[src/rtl/ws_timing_pkg.sv]
// Shared timing definitions for the WS2812B driver: mode and state encodings
// plus the nanosecond-to-cycle conversion used by timer, shifter and controller.
package ws_timing_pkg;

  typedef enum logic [1:0] {
    WS_MODE_RET  = 2'b00,
    WS_MODE_T0H  = 2'b01,
    WS_MODE_T1H  = 2'b10,
    WS_MODE_TBIT = 2'b11
  } ws_mode_t;

  typedef enum logic {
    ST_IDLE = 1'b0,
    ST_RUN  = 1'b1
  } ws_state_t;

  // Clock is reduced to MHz first so the intermediate product stays small;
  // very short intervals still last at least one cycle.
  function automatic int unsigned ns_to_cycles(input longint unsigned clk_hz,
                                               input longint unsigned ns);
    longint unsigned cyc;
    cyc = ((clk_hz / 64'd1_000_000) * ns) / 64'd1000;
    if (cyc == 64'd0) cyc = 64'd1;
    return 32'(cyc);
  endfunction

endpackage

[src/rtl/ws_limit_sel.sv]
// Maps the latched interval mode onto its terminal count (N-1); also rejects
// parameter sets whose longest interval does not fit the counter width.
module ws_limit_sel
  import ws_timing_pkg::*;
#(
  parameter int unsigned CLK_HZ  = 100_000_000,
  parameter int unsigned RET_NS  = 60_000,
  parameter int unsigned T0H_NS  = 400,
  parameter int unsigned T1H_NS  = 800,
  parameter int unsigned TBIT_NS = 1_250,
  parameter int unsigned CNT_W   = 14
) (
  input  ws_mode_t         mode,
  output logic [CNT_W-1:0] limit
);

  localparam int unsigned N_RET  = ns_to_cycles(64'(CLK_HZ), 64'(RET_NS));
  localparam int unsigned N_T0H  = ns_to_cycles(64'(CLK_HZ), 64'(T0H_NS));
  localparam int unsigned N_T1H  = ns_to_cycles(64'(CLK_HZ), 64'(T1H_NS));
  localparam int unsigned N_TBIT = ns_to_cycles(64'(CLK_HZ), 64'(TBIT_NS));
  localparam longint unsigned MAX_CNT = (64'd1 << CNT_W) - 64'd1;

  if (64'(N_RET) > MAX_CNT || 64'(N_T0H) > MAX_CNT ||
      64'(N_T1H) > MAX_CNT || 64'(N_TBIT) > MAX_CNT) begin : g_range_err
    $error("ws_limit_sel: interval cycle count exceeds CNT_W capacity");
  end

  always_comb begin
    limit = '0;
    case (mode)
      WS_MODE_RET:  limit = CNT_W'(N_RET - 1);
      WS_MODE_T0H:  limit = CNT_W'(N_T0H - 1);
      WS_MODE_T1H:  limit = CNT_W'(N_T1H - 1);
      WS_MODE_TBIT: limit = CNT_W'(N_TBIT - 1);
      default:      limit = CNT_W'(N_RET - 1);
    endcase
  end

endmodule

[src/rtl/ws_interval_timer.sv]
// Interval timer pacing the WS2812B data line: start/done handshake, abort and
// auto-repeat. Define WS_TIMER_HOLD_EN to add the hold (counter freeze) input.
module ws_interval_timer
  import ws_timing_pkg::*;
#(
  parameter int unsigned CLK_HZ  = 100_000_000,
  parameter int unsigned RET_NS  = 60_000,
  parameter int unsigned T0H_NS  = 400,
  parameter int unsigned T1H_NS  = 800,
  parameter int unsigned TBIT_NS = 1_250,
  parameter int unsigned CNT_W   = 14
) (
  input  logic             clk,
  input  logic             reset,
  input  logic             start,
  input  logic [1:0]       mode,
  input  logic             repeat_en,
  input  logic             abort,
`ifdef WS_TIMER_HOLD_EN
  input  logic             hold,
`endif
  output logic             busy,
  output logic             done,
  output logic [CNT_W-1:0] count
);

  ws_state_t        state;
  ws_state_t        state_next;
  ws_mode_t         mode_q;
  logic [CNT_W-1:0] limit;
  logic             at_limit;
  logic             frozen;
  logic             launch;

`ifdef WS_TIMER_HOLD_EN
  assign frozen = hold;
`else
  assign frozen = 1'b0;
`endif

  assign at_limit = (count == limit);
  assign launch   = (state == ST_IDLE) && start && !abort;

  ws_limit_sel #(
    .CLK_HZ  (CLK_HZ),
    .RET_NS  (RET_NS),
    .T0H_NS  (T0H_NS),
    .T1H_NS  (T1H_NS),
    .TBIT_NS (TBIT_NS),
    .CNT_W   (CNT_W)
  ) u_limit_sel (
    .mode  (mode_q),
    .limit (limit)
  );

  always_ff @(posedge clk or negedge reset) begin
    if (!reset) state <= ST_IDLE;
    else        state <= state_next;
  end

  always_comb begin
    state_next = state;
    case (state)
      ST_IDLE: if (launch) state_next = ST_RUN;
      ST_RUN: begin
        if (abort)                  state_next = ST_IDLE;
        else if (done && !repeat_en) state_next = ST_IDLE;
      end
      default: state_next = ST_IDLE;
    endcase
  end

  // A frozen counter sits on its terminal value without signalling done.
  always_comb begin
    busy = (state == ST_RUN);
    done = (state == ST_RUN) && at_limit && !frozen;
  end

  always_ff @(posedge clk or negedge reset) begin
    if (!reset)                          count <= '0;
    else if (state != ST_RUN || abort)   count <= '0;
    else if (frozen)                     count <= count;
    else if (at_limit)                   count <= '0;
    else                                 count <= count + 1'b1;
  end

  always_ff @(posedge clk or negedge reset) begin
    if (!reset)      mode_q <= WS_MODE_RET;
    else if (launch) mode_q <= ws_mode_t'(mode);
  end

endmodule

[config.mk]
export PLATFORM = asap7
export DESIGN_NAME = ws_interval_timer
export DESIGN_NICKNAME = d
export VERILOG_FILES = /design/src/rtl/ws_timing_pkg.sv /design/src/rtl/ws_limit_sel.sv /design/src/rtl/ws_interval_timer.sv
export SDC_FILE = /design/constraint.sdc
export NUM_CORES = 1
export LEC_CHECK = 0
export BUFFER_PORTS_ARGS = -buffer_cell BUFx2_ASAP7_75t_R
export CAP_MARGIN = 0
export CORE_ASPECT_RATIO = 1.5
export CORE_MARGIN = 1
export CORE_UTILIZATION = 32
export CORNER = WC
export DETAILED_ROUTE_END_ITERATION = 8
export GPL_TIMING_DRIVEN = 0
export SLEW_MARGIN = 40
export SYNTH_ARGS = -nofsm -noshare
export SYNTH_HDL_FRONTEND = slang
export SYNTH_SLANG_ARGS = --single-unit
export TNS_END_PERCENT = 20
[constraint.sdc]
# times in ps, capacitances in fF
create_clock -name clk -period 610 [get_ports clk]
set_input_delay 61 -clock clk [delete_from_list [all_inputs] [get_ports clk]]
set_output_delay 61 -clock clk [all_outputs]
set_load 1 [all_outputs]
==> flow_summary.json <==
{
  "status": "complete, no violations",
  "rsz0062_at_grt": "false",
  "synth-seq-cells": 17,
  "synth-adder-area-share_pct": 0,
  "hold_depth": 2,
  "path_delay_family": "simple AND/OR/NAND/NOR gates",
  "start_kind": "flop",
  "max_slew.worst_pin.slew_ps": 115,
  "hold_buffers": 0,
  "path_buf_inv": 3,
  "crit_arrival_ps": 524,
  "grtUsageTotal_pct": 4.92,
  "worst_r2r_path_depth": 6,
  "syn_avg_cell_area_sq_um": 0.137,
  "die_w_um": 7.41,
  "cts_buffers": 3,
  "core_sq_um": 41.9,
  "cts_setup_buffers": 0,
  "final_cells": 204,
  "path_class": "reg2out",
  "p_switching_mw": 0.0130,
  "period_needed_ps": 585,
  "grt_pass1_vias": 1081,
  "rows": 29,
  "syn_area_sq_um": 14.1,
  "synth_simple_gate_area_share_pct": 33.6,
  "fin_ws_ps": 25.1,
  "start_util_pct": 33.6,
  "fin_skew_ps": 5.30,
  "cts_buffer_depth": 2,
  "fillers": 238,
  "min_to": "mode_q[1]",
  "die_area_sq_um": 75.0,
  "routed_wl_um": 294,
  "diodes": 0,
  "end_kind": "output port",
  "synth_commonest_cells": "17 x DFFASRHQNx1, 17 x INVx1, 11 x NAND2x1, 7 x OR3x1, 6 x AND3x1",
  "via_count": 1120,
  "period_share_pct": 95.9,
  "cts_htree_levels": 1,
  "critPathMaxFanout": 10,
  "drtAntennaViolNets": 0,
  "synth_area_leader_cell": "DFFASRHQNx1",
  "gr-total-overflow": 0,
  "synth_top_area_share_pct": 45.8,
  "critPathMaxStageDelay_ps": 134,
  "p_seq_share_pct": 45.2,
  "synth.top_cells.by_area": "DFFASRHQNx1 46%, NAND2x1 6.8%, INVx1 5.3%, OR3x1 4.4%, AND3x1 3.7%",
  "synth_comb_area_leader": "simple AND/OR/NAND/NOR gates",
  "dieHeight_um": 10.1,
  "grt_first_pass_wirelength_um": 476,
  "gp_congestion": 0.490,
  "multi_input_area_sq_um": 6.47,
  "dp_hpwl_um": 226,
  "slew_violations": 0,
  "power_density_mw_per_mm2": 2050,
  "crit_chain": "INVx1, NAND2x1, OR3x1, AO221x1, OR3x1, BUFx2, NOR2x1, BUFx2",
  "regArea_sq_um": 6.44,
  "place_ws_ps": 66.8,
  "synth_cells": 103,
  "drc": 0,
  "p_leak_nw": 190,
  "seq_area_frac_synth_pct": 45.8,
  "yosys_warnings": 1,
  "crit_required_ps": 549,
  "r2r-end": "count[12]",
  "clk_pin_slew_ps": 45,
  "tns_ps": 0,
  "cts_tree": "done",
  "area_growth_pct": 31.0,
  "avgViaCountPerCell": 5.49,
  "vdd_drop_max_mv": 0.820,
  "r2r_start": "count[0]",
  "max_freq_ghz": 1.71,
  "hp-class": "in2reg",
  "final_hold_viol_count": 0,
  "clk_latency_ps": 66,
  "wl_per_cell_um": 1.44,
  "async_flop_share_pct": 100,
  "layout.nets": 154,
  "io_buffers": 22,
  "cts_resized": 0,
  "grt_max_degree": 18,
  "pwr-share-comb_pct": 20.2,
  "maxCapViolCount": 0,
  "crit_slowest_cell": "DFFASRHQNx1",
  "r2r_slack_ps": 58,
  "firstDrtPassIters": 2,
  "holdCritStartpoint": "mode[1]",
  "drt_iter0_markers": 24,
  "root_buffer": "BUFx2",
  "yosys_most_used_dff": "DFFASRHQNx1",
  "cell_internal_pwr_mw": 0.0247,
  "placedCellCount": 199,
  "synth_cell_types": 28,
  "netSwitchingFraction_pct": 34.3,
  "io_pins": 23,
  "synth-compound-area-share_pct": 7.77,
  "slew-limit-headroom_pct": 63.9,
  "drive_gt1_share_pct": 33.6,
  "synth_xor_area_share_pct": 4.66,
  "setup_viol": 0,
  "clock_sinks": 17,
  "power_frac_clock_pct": 34.6
}
==> cells in the final DEF (no fill, tap or decap), drive strengths merged, types with 2 or more instances in the layout <==
| cell | netlist | final |
|---|---|---|
| OR3 | 7 | 7 |
| BUF | 4 | 31 |
| INV | 18 | 18 |
| OAI21 | 2 | 2 |
| DFFASRHQN | 17 | 17 |
| NOR2 | 4 | 4 |
| XNOR2 | 3 | 3 |
| AND3 | 6 | 6 |
| OA211 | 2 | 2 |
| OR4 | 3 | 3 |
| TIEHI | 1 | 17 |
| OR5 | 4 | 4 |
| AO21 | 4 | 4 |
| AND2 | 2 | 2 |
| OR2 | 4 | 4 |
| AND4 | 7 | 7 |
| NAND2 | 11 | 11 |
==> flip-flops by register name (all words and copies together), names as in the netlist <==
| register | cells |
|---|---|
| mode_q | 2 |
| busy | 1 |
| count | 14 |
==> final cells by class <==
cell class                 count  share of cell area [%]
clock buffer                   4                    1.58
timing repair buffer          23                    9.10
sequential                    17                    35.0
buffer                         4                    1.66
tap                           58                    9.18
inverter                      18                    4.35
multi-input combinational     63                    35.1
tie                           17                    4.03
==> worst max-delay path by stage <==
stage	startpoint	to	slack, ps	depth (start not counted)
floorplan	count[0]	count[12]	91	6
global placement	count[0]	count[12]	71	6
detailed placement	count[0]	count[12]	67	6
CTS	mode_q[0]	done	24	8
global route	mode_q[0]	done	7	8
finish	mode_q[0]	done	25	8
==> per-layer routing <==
layer | wire length, um | global-route usage (%) | vias to the layer above
M4 | 24 | 1.34 | 14
M2 | 106 | 10.3 | 630
M7 | 0 | 0 | -
M1 | - | - | 415
M6 | 0 | 0 | 0
M3 | 149 | 10.0 | 61
M5 | 14 | 2.25 | 0
==> metrics by stage <==
step / util, % / hold slack [ps] / total power [mW] / cell area, sq um
CTS: 43.9 / 1.60 / 0.0381 / 18.4
finish: 44.0 / 19.2 / 0.0379 / 18.4
detailed placement: 43.2 / 85.0 / 0.0252 / 18.1
floorplan: - / 32.8 / 0.0232 / 14.8
global placement: 43.2 / 84.0 / 0.0250 / 18.1
global route: 44.0 / 16.3 / 0.0393 / 18.4
==> power groups by stage <==
stage | logic [mW] | clock network (mW) | registers, mW
floorplan | 0.00570 | 0 | 0.0175
global placement | 0.00741 | 0 | 0.0176
detailed placement | 0.00753 | 0 | 0.0176
CTS | 0.00756 | 0.0134 | 0.0171
global route | 0.00811 | 0.0140 | 0.0172
finish | 0.00764 | 0.0131 | 0.0171
==> kinds of logic after synthesis <==
logic type / Yosys count
buffers and inverters: 22
AO/OA/AOI/OAI: 10
XOR/XNOR: 4
flip-flops: 17
AND/OR/NAND/NOR: 49
other: 1
(Power assumes the default switching activity.)
